===== src/rtl/reg_port_arbiter_pkg.sv =====
// Shared types and helpers for the register-port arbiter.
package reg_arb_pkg;

   typedef enum logic [1:0] {
      IDLE    = 2'd0,
      ACCESS  = 2'd1,
      CAPTURE = 2'd2
   } state_t;

   localparam int DEF_AW  = 12;
   localparam int DEF_DW  = 32;
   localparam int DEF_WEW = 4;
   localparam int MAX_REQ = 8;

   // Index of the set bit in a one-hot vector; 0 when no bit is set.
   function automatic int unsigned onehot_to_idx(input logic [MAX_REQ-1:0] oh);
      int unsigned idx;
      idx = 0;
      for (int i = 0; i < MAX_REQ; i++) begin
         if (oh[i]) idx = idx | i;
      end
      return idx;
   endfunction

endpackage


===== src/rtl/reg_port_arbiter_if.sv =====
// Requester channels and register-file port bundled for the arbiter.
//
// Handshake: a requester raises req_valid with a stable payload and keeps
// it until req_ready pulses for exactly one cycle; the transfer happens in
// that cycle. rsp_valid pulses once later and qualifies rsp_rdata. There is
// no backpressure on the response side.
interface reg_port_arbiter_if
   import reg_arb_pkg::*;
#(
   parameter int NUM_REQ = 2,
   parameter int AW      = DEF_AW,
   parameter int DW      = DEF_DW,
   parameter int WEW     = DEF_WEW
);
   logic [NUM_REQ-1:0]     req_valid;
   logic [NUM_REQ*AW-1:0]  req_addr;
   logic [NUM_REQ*WEW-1:0] req_we;
   logic [NUM_REQ*DW-1:0]  req_wdata;
   logic [NUM_REQ-1:0]     req_ready;
   logic [NUM_REQ-1:0]     rsp_valid;
   logic [DW-1:0]          rsp_rdata;
   logic                   busy;
   logic                   reg_en;
   logic [AW-1:0]          reg_addr;
   logic [WEW-1:0]         reg_we;
   logic [DW-1:0]          reg_din;
   logic [DW-1:0]          reg_dout;
   state_t                 state;

   modport slave (
      input  req_valid, req_addr, req_we, req_wdata, reg_dout,
      output req_ready, rsp_valid, rsp_rdata, busy,
             reg_en, reg_addr, reg_we, reg_din, state
   );

   modport master (
      output req_valid, req_addr, req_we, req_wdata, reg_dout,
      input  req_ready, rsp_valid, rsp_rdata, busy,
             reg_en, reg_addr, reg_we, reg_din, state
   );
endinterface


===== src/rtl/reg_port_arbiter_rr_arbiter.sv =====
// Combinational round-robin pick: search starts at ptr and wraps to 0.
module rr_arbiter
   import reg_arb_pkg::*;
#(
   parameter int NUM_REQ = 2,
   parameter int IW      = (NUM_REQ > 1) ? $clog2(NUM_REQ) : 1
) (
   input  logic [NUM_REQ-1:0] req,
   input  logic [IW-1:0]      ptr,
   output logic [NUM_REQ-1:0] gnt,
   output logic [IW-1:0]      idx,
   output logic               any
);

   // First requester found walking upward from the pointer wins.
   always_comb begin
      int   j;
      logic found;
      gnt   = '0;
      found = 1'b0;
      j     = 0;
      for (int k = 0; k < NUM_REQ; k++) begin
         j = int'(ptr) + k;
         if (j >= NUM_REQ) j = j - NUM_REQ;
         if (!found && req[j]) begin
            gnt[j] = 1'b1;
            found  = 1'b1;
         end
      end
   end

   assign idx = IW'(onehot_to_idx(MAX_REQ'(gnt)));
   assign any = |req;

endmodule


===== src/rtl/reg_port_arbiter.sv =====
// Shares one register-file port between NUM_REQ requesters, round-robin.
// One access every three cycles: IDLE (pick) -> ACCESS (drive port,
// ready pulse) -> CAPTURE (latch read data) -> IDLE (response pulse).
module reg_port_arbiter
   import reg_arb_pkg::*;
#(
   parameter int NUM_REQ = 2,
   parameter int AW      = DEF_AW,
   parameter int DW      = DEF_DW,
   parameter int WEW     = DEF_WEW
) (
   input logic                clk,
   input logic                rst_n,
   reg_port_arbiter_if.slave  bus
);

   localparam int IW = (NUM_REQ > 1) ? $clog2(NUM_REQ) : 1;

   state_t             state_q, state_d;
   logic [IW-1:0]      ptr_q;
   logic [NUM_REQ-1:0] grant_q;
   logic [IW-1:0]      win_q;
   logic [WEW-1:0]     we_lat_q;
   logic [NUM_REQ-1:0] rsp_valid_q;
   logic [DW-1:0]      rsp_rdata_q;

   logic [NUM_REQ-1:0] arb_gnt;
   logic [IW-1:0]      arb_idx;
   logic               arb_any;

   logic               reg_en_c;
   logic [AW-1:0]      reg_addr_c;
   logic [WEW-1:0]     reg_we_c;
   logic [DW-1:0]      reg_din_c;
   logic [NUM_REQ-1:0] req_ready_c;

   rr_arbiter #(
      .NUM_REQ (NUM_REQ),
      .IW      (IW)
   ) u_rr (
      .req (bus.req_valid),
      .ptr (ptr_q),
      .gnt (arb_gnt),
      .idx (arb_idx),
      .any (arb_any)
   );

   // State register.
   always_ff @(posedge clk or negedge rst_n) begin
      if (!rst_n) state_q <= IDLE;
      else        state_q <= state_d;
   end

   // Next state and port drive; the port is zeroed whenever reg_en is low.
   always_comb begin
      state_d     = state_q;
      reg_en_c    = 1'b0;
      reg_addr_c  = '0;
      reg_we_c    = '0;
      reg_din_c   = '0;
      req_ready_c = '0;
      unique case (state_q)
         IDLE: begin
            if (arb_any) state_d = ACCESS;
         end
         ACCESS: begin
            if (bus.req_valid[win_q]) begin
               reg_en_c    = 1'b1;
               reg_addr_c  = bus.req_addr[int'(win_q)*AW +: AW];
               reg_we_c    = bus.req_we[int'(win_q)*WEW +: WEW];
               reg_din_c   = bus.req_wdata[int'(win_q)*DW +: DW];
               req_ready_c = grant_q;
               state_d     = CAPTURE;
            end else begin
               // Winner withdrew: drop the slot, keep the advanced pointer.
               state_d = IDLE;
            end
         end
         CAPTURE: state_d = IDLE;
         default: state_d = IDLE;
      endcase
   end

   // Grant/pointer bookkeeping, write-enable latch and response registers.
   always_ff @(posedge clk or negedge rst_n) begin
      if (!rst_n) begin
         ptr_q       <= '0;
         grant_q     <= '0;
         win_q       <= '0;
         we_lat_q    <= '0;
         rsp_valid_q <= '0;
         rsp_rdata_q <= '0;
      end else begin
         rsp_valid_q <= '0;
         unique case (state_q)
            IDLE: begin
               if (arb_any) begin
                  grant_q <= arb_gnt;
                  win_q   <= arb_idx;
                  ptr_q   <= (arb_idx == IW'(NUM_REQ - 1)) ? '0 : arb_idx + IW'(1);
               end
            end
            ACCESS: begin
               if (reg_en_c) we_lat_q <= reg_we_c;
            end
            CAPTURE: begin
               // Write data is not echoed; reg_dout is stale after a write.
               rsp_rdata_q <= (we_lat_q == '0) ? bus.reg_dout : '0;
               rsp_valid_q <= grant_q;
            end
            default: ;
         endcase
      end
   end

   assign bus.req_ready = req_ready_c;
   assign bus.rsp_valid = rsp_valid_q;
   assign bus.rsp_rdata = rsp_rdata_q;
   assign bus.busy      = (state_q != IDLE);
   assign bus.reg_en    = reg_en_c;
   assign bus.reg_addr  = reg_addr_c;
   assign bus.reg_we    = reg_we_c;
   assign bus.reg_din   = reg_din_c;
   assign bus.state     = state_q;

endmodule


===== src/flat_wrapper.sv =====
// flat-port wrapper written by rule: the top's interface ports become plain ports
module reg_port_arbiter_flat import reg_arb_pkg::*;
#(
   parameter int NUM_REQ = 2,
   parameter int AW      = DEF_AW,
   parameter int DW      = DEF_DW,
   parameter int WEW     = DEF_WEW
)
  (clk, rst_n, bus_req_valid, bus_req_addr, bus_req_we, bus_req_wdata, bus_reg_dout, bus_req_ready, bus_rsp_valid, bus_rsp_rdata, bus_busy, bus_reg_en, bus_reg_addr, bus_reg_we, bus_reg_din, bus_state);
  reg_port_arbiter_if #(.NUM_REQ(NUM_REQ), .AW(AW), .DW(DW), .WEW(WEW)) bus_i ();
  input logic clk;
  input logic rst_n;
  input wire logic [$bits(bus_i.req_valid)-1:0] bus_req_valid;
  input wire logic [$bits(bus_i.req_addr)-1:0] bus_req_addr;
  input wire logic [$bits(bus_i.req_we)-1:0] bus_req_we;
  input wire logic [$bits(bus_i.req_wdata)-1:0] bus_req_wdata;
  input wire logic [$bits(bus_i.reg_dout)-1:0] bus_reg_dout;
  output wire logic [$bits(bus_i.req_ready)-1:0] bus_req_ready;
  output wire logic [$bits(bus_i.rsp_valid)-1:0] bus_rsp_valid;
  output wire logic [$bits(bus_i.rsp_rdata)-1:0] bus_rsp_rdata;
  output wire logic [$bits(bus_i.busy)-1:0] bus_busy;
  output wire logic [$bits(bus_i.reg_en)-1:0] bus_reg_en;
  output wire logic [$bits(bus_i.reg_addr)-1:0] bus_reg_addr;
  output wire logic [$bits(bus_i.reg_we)-1:0] bus_reg_we;
  output wire logic [$bits(bus_i.reg_din)-1:0] bus_reg_din;
  output wire logic [$bits(bus_i.state)-1:0] bus_state;
  assign bus_i.req_valid = bus_req_valid;
  assign bus_i.req_addr = bus_req_addr;
  assign bus_i.req_we = bus_req_we;
  assign bus_i.req_wdata = bus_req_wdata;
  assign bus_i.reg_dout = bus_reg_dout;
  assign bus_req_ready = bus_i.req_ready;
  assign bus_rsp_valid = bus_i.rsp_valid;
  assign bus_rsp_rdata = bus_i.rsp_rdata;
  assign bus_busy = bus_i.busy;
  assign bus_reg_en = bus_i.reg_en;
  assign bus_reg_addr = bus_i.reg_addr;
  assign bus_reg_we = bus_i.reg_we;
  assign bus_reg_din = bus_i.reg_din;
  assign bus_state = bus_i.state;
  reg_port_arbiter #(.NUM_REQ(NUM_REQ), .AW(AW), .DW(DW), .WEW(WEW)) u_core (.clk(clk), .rst_n(rst_n), .bus(bus_i));
endmodule

===== config.mk =====
export PLATFORM = asap7
export DESIGN_NAME = reg_port_arbiter_flat
export DESIGN_NICKNAME = d
export VERILOG_FILES = /design/src/rtl/reg_port_arbiter_pkg.sv /design/src/rtl/reg_port_arbiter_if.sv /design/src/rtl/reg_port_arbiter_rr_arbiter.sv /design/src/rtl/reg_port_arbiter.sv /design/src/flat_wrapper.sv
export SDC_FILE = /design/constraint.sdc
export NUM_CORES = 1
export LEC_CHECK = 0
export ABC_AREA = 1
export BUFFER_PORTS_ARGS = -buffer_cell BUFx2_ASAP7_75t_R
export CORE_UTILIZATION = 40
export CORNER = WC
export DETAILED_ROUTE_END_ITERATION = 8
export PLACE_DENSITY = 0.76
export SYNTH_ARGS = -nofsm -noshare
export SYNTH_HDL_FRONTEND = slang
export SYNTH_SLANG_ARGS = --single-unit

===== constraint.sdc =====
# times in ps, capacitances in fF
create_clock -name clk -period 320 [get_ports clk]
set_clock_uncertainty 15 [all_clocks]
set_input_delay 32 -clock clk [delete_from_list [all_inputs] [get_ports clk]]
set_output_delay 32 -clock clk [all_outputs]
set_load 5 [all_outputs]

==> metrics.yaml, run 1 <==
floorplanning:
  die_x_um: 13.1
  die_area_um2: 171
  start_util_pct: 41.2
  fp.dieH_um: 13.1
  row_count: 40
  coreArea_um2: 119
  num_io_pins: 220
worst_setup_path:
  timing_worst_setup_path_type: "register to primary output"
  cp_data_required_time_ps: 273
  worstPathMaxFanout: 9
  cp_slowest_cell: "DFFASRHQNx1"
  cp_top_family: "buffers and inverters"
  worst_setup_path_start_kind: "register"
  worst_setup_path_end_kind: "primary output"
  slowest_delay_ps: 98
  worstPathArrival_ps: 414
  critPathBufInv: 4
  crit_path_cell_trace: "BUFx6f > BUFx12f > BUFx12f > AND2x2 > AO21x1 > AND2x2 > BUFx6f"
grt:
  grt_usage_pct: 11.3
  overflow: 0
  grt_pass1_wl_mm: 2.48
  grt_pass1_vias: 5157
  grt_max_degree: 33
detailed_routing:
  remaining_drc_errors: 0
  via_per_inst: 5.90
  wl_per_cell_um: 1.88
  drtAntennaViolNets: 0
  routed_wl_mm: 1.62
  drtIter0Drc: 71
  dr.pass1.iters: 3
  vias: 5103
place:
  place_area_um2: 69.2
  hpwl_mm: 1.08
  pre_cts_slack_ps: -95.8
  gp_congestion: 0.596
  dp_cells: 773
  port_buffers: 219
finish:
  fill_cells: 530
  drive_gt1_share_pct: 57.3
  syn_to_final_growth_pct: 77.6
  finalNonFillerCells: 865
  design_area_um2: 87.0
  antenna_cells: 0
  layout.nets: 917
  final_util_pct: 73.1
synthesis:
  ys_warn_count: 1
  synth_flop_cell: "DFFASRHQNx1"
  ys_async_sr_fraction_pct: 100
  synth_area_leaders: "DFFASRHQNx1 (33%), AND2x2 (15%), AO21x1 (14%), OAI21x1 (9.0%), INVx1 (7.3%)"
  yosysTopAreaCellShare_pct: 33.3
  avgSynthCellArea_um2: 0.112
  synth_common_cells: "AND2x2 (82), INVx1 (82), AO21x1 (78), DFFASRHQNx1 (43), OAI21x1 (38)"
  synth_area_leader_cell: "DFFASRHQNx1"
  ys_types: 21
  yosysSeqAreaShare_pct: 33.3
  syn_inst: 436
  synth-seq-cells: 43
  syn_area_um2: 49.0
clock_tree:
  cts_tree: "built"
  cts_max_level: 2
  clkLatencyLatePin_ps: 81
  clock_path_buffers: 2
  clkTransAtPathRegs_ps: 37
  cts_root_buffer: "BUFx4"
  numCtsBuffers: 5
  clock-sinks: 43
sta:
  rsz0062_at_grt: "yes"
  min_period_over_period_pct: 144
  drv_slew: 0
  slew_headroom_pct: 67.3
  period_needed_ps: 461
  setup_ws_ps: -141
  timing.fmax_mhz: 2170
  timing.final.hold_violations: 0
  tightestPinTransition_ps: 105
  setup_viol: 96
  setup_tns_ps: -8945
  finalHoldWorstSlack_ps: 2.17
outcome:
  violations: "negative setup slack"
  status: "finished with violations"
pwr:
  p_seq_share_pct: 16.4
  switching_power_mw: 0.608
  finalPower_mw: 1.38
  vdd_drop_max_uv: 9340
  power.share.clock_pct: 4.7
  p_leak_nw: 1400
  cellInternalPower_mw: 0.768
  pwr-share-comb_pct: 78.9
  power_density_nw_per_um2: 15800
  p_sw_share_pct: 44.1
hold_path:
  worst_hold_path_type: "input pin to async pin"
job:
  drv_cap: 0
cell type report:
class / count / area (um^2) / area share [%]
Sequential cell: 43 / 16.3 / 18.7
Tap cell: 80 / 2.33 / 2.68
Timing Repair Buffer: 333 / 34.6 / 39.8
Tie cell: 43 / 1.88 / 2.16
Inverter: 85 / 4.08 / 4.69
Clock buffer: 6 / 0.583 / 0.670
Clock inverter: 1 / 0.0729 / 0.0838
Multi-Input combinational cell: 274 / 27.1 / 31.2
path summary, 6_finish.rpt:
| kind | start | to | slack (ps) | cells past startpoint |
|---|---|---|---|---|
| setup / recovery | u_core.win_q$_DFFE_PN0P_ | bus_reg_din[13] | -141 | 7 |
| hold / removal | rst_n | u_core.bus.rsp_rdata[31]$_DFFE_PN0P_ | 2 | 4 |
| hold reg to reg | u_core.bus.rsp_rdata[2]$_DFFE_PN0P_ | u_core.bus.rsp_rdata[2]$_DFFE_PN0P_ | 85 | 2 |
| setup reg to reg | u_core.bus.state[1]$_DFFE_PN0P_ | u_core.bus.rsp_rdata[3]$_DFFE_PN0P_ | -88 | 8 |
| max in group asynchronous | rst_n | u_core.bus.rsp_rdata[21]$_DFFE_PN0P_ | 239 | 4 |
| min in group clk | bus_reg_dout[15] | u_core.bus.rsp_rdata[15]$_DFFE_PN0P_ | 3 | 5 |
metal layers:
layer | routed length, um | GRT usage, % | share of wire, % | vias to the layer above
M1 | - | - | - | 1995
M2 | 486 | 21.4 | 30 | 2545
M3 | 775 | 22.9 | 48 | 454
M4 | 279 | 7.86 | 17 | 109
M5 | 82 | 3.25 | 5.0 | 0
M6 | 0 | 0 | 0 | 0
M7 | 0 | 0 | 0 | -
logic make-up after synthesis:
family	count (synthesis)	share of synthesized area, %
simple gates	156	29.3
compound gates	118	23.4
buf+inv	118	13.9
other cells	1	0.0893
flops	43	33.3
repair_timing:
action / in CTS / in global routing
resized for setup: 230 / 114
hold endpoints to repair: 49 / 1
pin swaps: 29 / 35
setup buffers: 20 / 17
setup endpoints to repair: 96 / 96
hold buffers: 37 / 1
cloned: 17 / 3
sequential cells by signal (all words and copies together) (netlist names):
signal                cells
u_core.win_q              1
u_core.bus.rsp_valid      2
u_core.grant_q            1
u_core.bus.state          2
u_core.bus.rsp_rdata     32
u_core.ptr_q              1
u_core.we_lat_q           4
cells in the final DEF, fill, tap and decap left out:
cell and instances:
OAI21x1 38, TIEHIx1 43, BUFx12f 24, INVx3 2, AO21x1 78, BUFx4 5
OR3x1 32, OR2x2 1, BUFx6f 75, NAND3x1 1, AOI21x1 2, DFFASRHQNx1 43
NOR2x1 4, INVx2 5, NAND2x2 9, AND2x2 67, BUFx2 219, INVx5 1
AND3x1 2, BUFx3 12, AND2x4 24, NAND2x1 16, BUFx4f 4, INVx1 76
INVx8 2
worst min-delay path, cell delays in order:
cell and delay [ps]:
BUFx2 19, BUFx2 23, BUFx2 28, BUFx6f 45
power groups by stage:
stage	Combinational (mW)	Sequential [mW]	Clock, mW
floorplan	0.604	0.223	0
global placement	0.757	0.229	0
detailed placement	0.765	0.231	0
CTS	0.987	0.225	0.0647
global route	1.12	0.229	0.0686
finish	1.09	0.226	0.0649
Power figures use the tool's default switching activity.
==> inputs of run 2 (changes only) <==
--- a/config.mk
+++ b/config.mk
@@ -10,7 +10,7 @@
 export CORE_UTILIZATION = 40
 export CORNER = WC
 export DETAILED_ROUTE_END_ITERATION = 8
-export PLACE_DENSITY = 0.76
+export PLACE_DENSITY = 0.78
 export SYNTH_ARGS = -nofsm -noshare
 export SYNTH_HDL_FRONTEND = slang
 export SYNTH_SLANG_ARGS = --single-unit
==> metrics.yaml, run 2 (synthesis gave the netlist of run 1 again) <==
pwr:
  switching_power_mw: 0.600  # -1.4%
  pwr-share-comb_pct: 77.6  # -1.3 points
  p_seq_share_pct: 16.8  # +0.4 points
  p_leak_nw: 1330  # -5.3%
  cellInternalPower_mw: 0.739  # -3.7%
  power_density_nw_per_um2: 15800  # about the same
  power.share.clock_pct: 5.7  # +1.0 points
  vdd_drop_max_uv: 12000  # +28%
  p_sw_share_pct: 44.7  # +0.60 points
  finalPower_mw: 1.34  # -2.7%
finish:
  design_area_um2: 84.6  # -2.8%
  finalNonFillerCells: 848  # -2.0%
  final_util_pct: 71.1  # -2.0 points
  fill_cells: 540  # +1.9%
  drive_gt1_share_pct: 56.5  # -0.81 points
  layout_common_cells: "BUFx2 (212), AO21x1 (78), INVx1 (76)"
  layout.nets: 899  # -2.0%
  antenna_cells: 0  # unchanged
  largest_register_ffs: 32  # unchanged
  layout_commonest_cell: "BUFx2"
  syn_to_final_growth_pct: 72.7
worst_setup_path:
  worstPathMaxFanout: 7  # -2
  crit_path_cell_trace: "BUFx6f > INVx5 > NAND2x2 > AOI21x1 > BUFx6f > BUFx6f > AND2x2 > BUFx6f"
  crit_end: "bus_reg_din[9]"
  reg2regPathDepth: 9  # +1
  crit_top_cell: "BUFx6f"
  startpoint: "u_core.win_q$_DFFE_PN0P_"
  timing_worst_setup_path_type: "register to primary output"
  worst_setup_path_start_kind: "register"
  slowest_delay_ps: 98  # about the same
  cp_slowest_cell: "DFFASRHQNx1"
  cp_data_required_time_ps: 273  # about the same
  r2r_end: "u_core.grant_q[0]$_DFFE_PN0P_"
  reg2reg_from: "u_core.bus.state[0]$_DFFE_PN0P_"
  worst_setup_path_end_kind: "primary output"
  worstPathArrival_ps: 412  # -3 ps
  r2r_setup_slack_ps: -64  # +25 ps
job:
  drv_cap: 0  # unchanged
clock_tree:
  clock-sinks: 43  # unchanged
  numCtsBuffers: 5  # unchanged
  clkLatencyLatePin_ps: 82  # about the same
  clkTransAtPathRegs_ps: 39  # about the same
  cts_root_buffer: "BUFx4"
  cts_max_level: 2  # unchanged
  cts_tree: "built"
  clock_path_buffers: 2  # unchanged
detailed_routing:
  drtAntennaViolNets: 0  # unchanged
  routed_wl_mm: 1.59  # -2.1%
  dr.pass1.iters: 4  # +1
  wl_per_cell_um: 1.88  # -0.13%
  via_per_inst: 5.94  # +0.61%
  remaining_drc_errors: 0  # unchanged
  vias: 5033  # -1.4%
  drtIter0Drc: 87  # +23%
sta:
  setup_viol: 96  # unchanged
  slew_headroom_pct: 67.0  # -0.27 points
  timing.final.hold_violations: 0  # unchanged
  period_needed_ps: 459  # -2.57 ps
  setup_ws_ps: -139  # +2.57 ps
  min_period_over_period_pct: 143  # -0.80 points
  finalHoldWorstSlack_ps: 2.00  # -0.171 ps
  rsz0062_at_grt: "yes"
  drv_slew: 0  # unchanged
  tightestPinTransition_ps: 106  # +0.867 ps
  timing.fmax_mhz: 2180  # +0.56%
hold_path:
  worst_hold_path_type: "input pin to register"
grt:
  overflow: 0  # unchanged
  grt_usage_pct: 11.1  # -0.17 points
  grt_pass1_wl_mm: 2.44  # -1.3%
  grt_max_degree: 33  # unchanged
  grt_pass1_vias: 5185  # +0.54%
outcome:
  status: "finished with violations"
  violations: "negative setup slack"
floorplanning:
  fp.dieH_um: 13.1  # unchanged
  coreArea_um2: 119  # unchanged
  die_x_um: 13.1  # unchanged
  num_io_pins: 220  # unchanged
  row_count: 40  # unchanged
  start_util_pct: 41.2  # unchanged
  die_area_um2: 171  # unchanged
place:
  port_buffers: 219  # unchanged
  place_area_um2: 69.2  # +0.11%
  dp_cells: 773  # unchanged
  gp_congestion: 0.581  # -2.5%
  hpwl_mm: 1.08  # +0.12%
[run 2: cell count changes in the layout (fill, tap and decap cells not counted), moves of 2 or more]
| cell | previous run | this run |
|---|---|---|
| AND2x2 | 67 | 56 |
| AND2x4 | 24 | 35 |
| BUFx12f | 24 | 15 |
| BUFx2 | 219 | 212 |
| BUFx6f | 75 | 70 |
| BUFx4f | 4 | 6 |
| INVx4 | 0 | 2 |
[run 2: area by class of cell]
class,count,area [um^2],area share (%)
clock inverter,1,0.0875,0.103
multi-input combinational,274,27.8,32.9
clock buffer,7,0.787,0.930
timing repair buffer,315,31.4,37.1
tie,43,1.88,2.22
sequential,43,16.3,19.3
tap,80,2.33,2.76
inverter,85,4.02,4.76
[run 2: how the worst min path moves through the flow]
stage,from,to,slack [ps],cells past startpoint
global placement,rst_n,u_core.bus.rsp_rdata[4]$_DFFE_PN0P_,38,1
CTS,bus_reg_dout[20],u_core.bus.rsp_rdata[20]$_DFFE_PN0P_,1,5
detailed placement,rst_n,u_core.bus.rsp_rdata[4]$_DFFE_PN0P_,38,1
finish,bus_reg_dout[16],u_core.bus.rsp_rdata[16]$_DFFE_PN0P_,2,5
global route,bus_reg_dout[16],u_core.bus.rsp_rdata[16]$_DFFE_PN0P_,0.9,5
floorplan,rst_n,u_core.bus.rsp_rdata[0]$_DFFE_PN0P_,-11,0
[run 2: routing by layer]
layer  routed length (um)  track usage, %  vias to the layer above
M1                      -               -                     1960
M2                    452            20.1                     2556
M3                    762            22.6                      416
M4                    283            8.05                      101
M5                     91            3.91                        0
M6                      0               0                        0
M7                      0               0                        -
[run 2: what timing repair did]
item / 4_1_cts / 5_1_grt
hold endpoints to repair: 49 / 0
hold buffers: 37 / 0
setup endpoints to repair: 94 / 96
setup buffers: 15 / 10
gates resized for setup: 256 / 44
gates cloned: 11 / 3
pin swaps: 24 / 7
[run 2: through the flow]
stage                     TNS (ps)  worst slack (ps)
after detailed placement     -4157             -94.6
after CTS                    -7636              -136
after global placement       -3960             -90.2
after floorplan              -1269             -37.0
after global routing         -9621              -152
final                        -8637              -139
[run 2: worst max-delay path, delay by kind of cell, from the launching register on]
kind / cells / cell delay, ps
flip-flops: 1 / 98
AO/OA/AOI/OAI: 1 / 28
buffers and inverters: 5 / 155
AND/OR/NAND/NOR: 2 / 44
[run 2: power groups by stage]
stage               clock [mW]  sequential, mW  combinational (mW)
floorplan                    0           0.223               0.604
global placement             0           0.229               0.758
detailed placement           0           0.230               0.766
CTS                     0.0769           0.224               0.977
global route            0.0803           0.228                1.08
finish                  0.0762           0.225                1.04
==> inputs of run 3 (changes only) <==
--- a/config.mk
+++ b/config.mk
@@ -11,6 +11,7 @@
 export CORNER = WC
 export DETAILED_ROUTE_END_ITERATION = 8
 export PLACE_DENSITY = 0.78
+export SETUP_SLACK_MARGIN = 10.0
 export SYNTH_ARGS = -nofsm -noshare
 export SYNTH_HDL_FRONTEND = slang
 export SYNTH_SLANG_ARGS = --single-unit
==> metrics.yaml, run 3 (synthesis gave the netlist of run 1 again) <==
clock_tree:
  cts_max_level: 2  # unchanged
  clkLatencyLatePin_ps: 83  # +2 ps
  clkTransAtPathRegs_ps: 39  # about the same
  clock_path_buffers: 2  # unchanged
  numCtsBuffers: 5  # unchanged
  clock-sinks: 43  # unchanged
  cts_tree: "built"
  cts_root_buffer: "BUFx4"
grt:
  grt_pass1_wl_mm: 2.50  # +2.4%
  overflow: 0  # unchanged
  grt_pass1_vias: 5264  # +1.5%
  grt_usage_pct: 11.4  # +0.32 points
  grt_max_degree: 33  # unchanged
worst_setup_path:
  worst_setup_path_start_kind: "register"
  cp_slowest_cell: "DFFASRHQNx1"
  worst_setup_path_end_kind: "primary output"
  crit_path_cell_trace: "BUFx6f > INVx4 > NAND2x2 > AOI21x1 > BUFx6f > BUFx6f > AND2x4 > BUFx3"
  timing_worst_setup_path_type: "register to primary output"
  slowest_delay_ps: 100  # about the same
  worstPathMaxFanout: 7  # unchanged
  worstPathArrival_ps: 419  # +7 ps
  cp_data_required_time_ps: 273  # about the same
  crit_top_cell: "BUFx6f"
place:
  hpwl_mm: 1.12  # +3.0%
  port_buffers: 219  # unchanged
  dp_cells: 776  # +0.39%
  gp_congestion: 0.620  # +6.7%
floorplanning:
  die_area_um2: 171  # unchanged
  num_io_pins: 220  # unchanged
  start_util_pct: 41.2  # unchanged
  coreArea_um2: 119  # unchanged
  die_x_um: 13.1  # unchanged
  row_count: 40  # unchanged
  fp.dieH_um: 13.1  # unchanged
sta:
  rsz0062_at_grt: "yes"
  setup_ws_ps: -146  # -6.96 ps
  period_needed_ps: 466  # +6.96 ps
  setup_viol: 96  # unchanged
  drv_slew: 0  # unchanged
  tightestPinTransition_ps: 137  # +31.2 ps
  setup_tns_ps: -9362  # -725 ps
  min_period_over_period_pct: 146  # +2.2 points
  timing.fmax_mhz: 2150  # -1.5%
  slew_headroom_pct: 57.3  # -9.7 points
  timing.final.hold_violations: 0  # unchanged
detailed_routing:
  drtIter0Drc: 25  # -71%
  via_per_inst: 5.89  # -0.80%
  vias: 5022  # -0.22%
  routed_wl_mm: 1.57  # -1.4%
  wl_per_cell_um: 1.84  # -2.0%
  remaining_drc_errors: 0  # unchanged
  drtAntennaViolNets: 0  # unchanged
  dr.pass1.iters: 3  # -1
job:
  drv_cap: 0  # unchanged
pwr:
  power_density_nw_per_um2: 15600  # -1.6%
  finalPower_mw: 1.30  # -3.3%
  p_leak_nw: 1270  # -4.3%
  vdd_drop_max_uv: 9070  # -24%
finish:
  layout_commonest_cell: "BUFx2"
  layout_common_cells: "BUFx2 (214), AO21x1 (78), INVx1 (76)"
  drive_gt1_share_pct: 56.8  # +0.28 points
  antenna_cells: 0  # unchanged
  final_util_pct: 69.9  # -1.2 points
  largest_register_ffs: 32  # unchanged
  finalNonFillerCells: 853  # +0.59%
  layout.nets: 904  # +0.56%
  syn_to_final_growth_pct: 69.7
hold_path:
  worst_hold_path_type: "input pin to register"
outcome:
  status: "finished with violations"
  violations: "negative setup slack"
## run 3: changes by cell type in the layout (fill, tap and decap cells not counted), moves of 2 or more
| cell | change |
|---|---|
| BUFx2 | +2 |
| BUFx3 | +19 |
| BUFx6f | -25 |
| AND2x4 | -18 |
| BUFx12f | +2 |
| BUFx4f | +6 |
| AND2x2 | +18 |
## run 3: worst paths after layout
check                                                     from                              endpoint  slack, ps  cells past startpoint
min reg2reg                u_core.bus.rsp_rdata[6]$_DFFE_PN0P_   u_core.bus.rsp_rdata[6]$_DFFE_PN0P_         84                      2
max reg2reg                           u_core.win_q$_DFFE_PN0P_        u_core.we_lat_q[0]$_DFFE_PN0P_       -103                     10
min in group asynchronous                                rst_n  u_core.bus.rsp_rdata[15]$_DFFE_PN0P_          4                      4
min                                           bus_reg_dout[17]  u_core.bus.rsp_rdata[17]$_DFFE_PN0P_          2                      5
max                                   u_core.win_q$_DFFE_PN0P_                       bus_reg_din[27]       -146                      8
max in group asynchronous                                rst_n       u_core.bus.state[1]$_DFFE_PN0P_        220                      4
## run 3: final cells by class
cell class                      instances  area (um^2)
Fill cell                             585         35.8
Timing Repair Buffer                  320         31.0
Multi-Input combinational cell        274         26.8
Sequential cell                        43         16.3
Inverter                               85         4.01
Tap cell                               80         2.33
Tie cell                               43         1.88
Clock buffer                            7        0.787
Clock inverter                          1       0.0875
## run 3: critical path: cells and delay by family, from the launching register on
family,cells,cell delay (ps)
flops,1,100
simple gates,2,45
buf+inv,5,165
compound gates,1,22
## run 3: power breakdown
| part | internal [mW] | total [mW] | switching [mW] |
|---|---|---|---|
| sequential | 0.192 | 0.225 | 0.0329 |
| clock | 0.0360 | 0.0768 | 0.0408 |
| combinational | 0.482 | 0.994 | 0.511 |
| total | 0.711 | 1.30 | 0.585 |
## run 3: repair_timing
action                                 4_1_cts  5_1_grt
setup endpoints to repair                   96       96
hold buffers                                37        1
pin swaps                                   40        9
setup buffers                               18       12
endpoints found under the hold margin       52        1
resized for setup                          232       25
gates cloned                                 9        1
## run 3: per-stage QoR
step	setup slack (ps)	hold WS, ps	instance area, um^2
floorplan	-37.0	-11.2	51.0
global placement	-64.6	48.8	69.3
detailed placement	-73.3	49.7	69.3
CTS	-138	0.101	82.5
global route	-160	0.834	83.2
finish	-146	2.28	83.2
## run 3: routing by layer
metal  wire (um)  up-vias  global-route usage, %  share of wire (%)
M7             0        -                      0                  0
M4           256       97                   7.55                 16
M5            83        0                   3.59                5.3
M1             -     1970                      -                  -
M3           764      419                   24.3                 49
M2           463     2536                   20.5                 30
M6             0        0                      0                  0
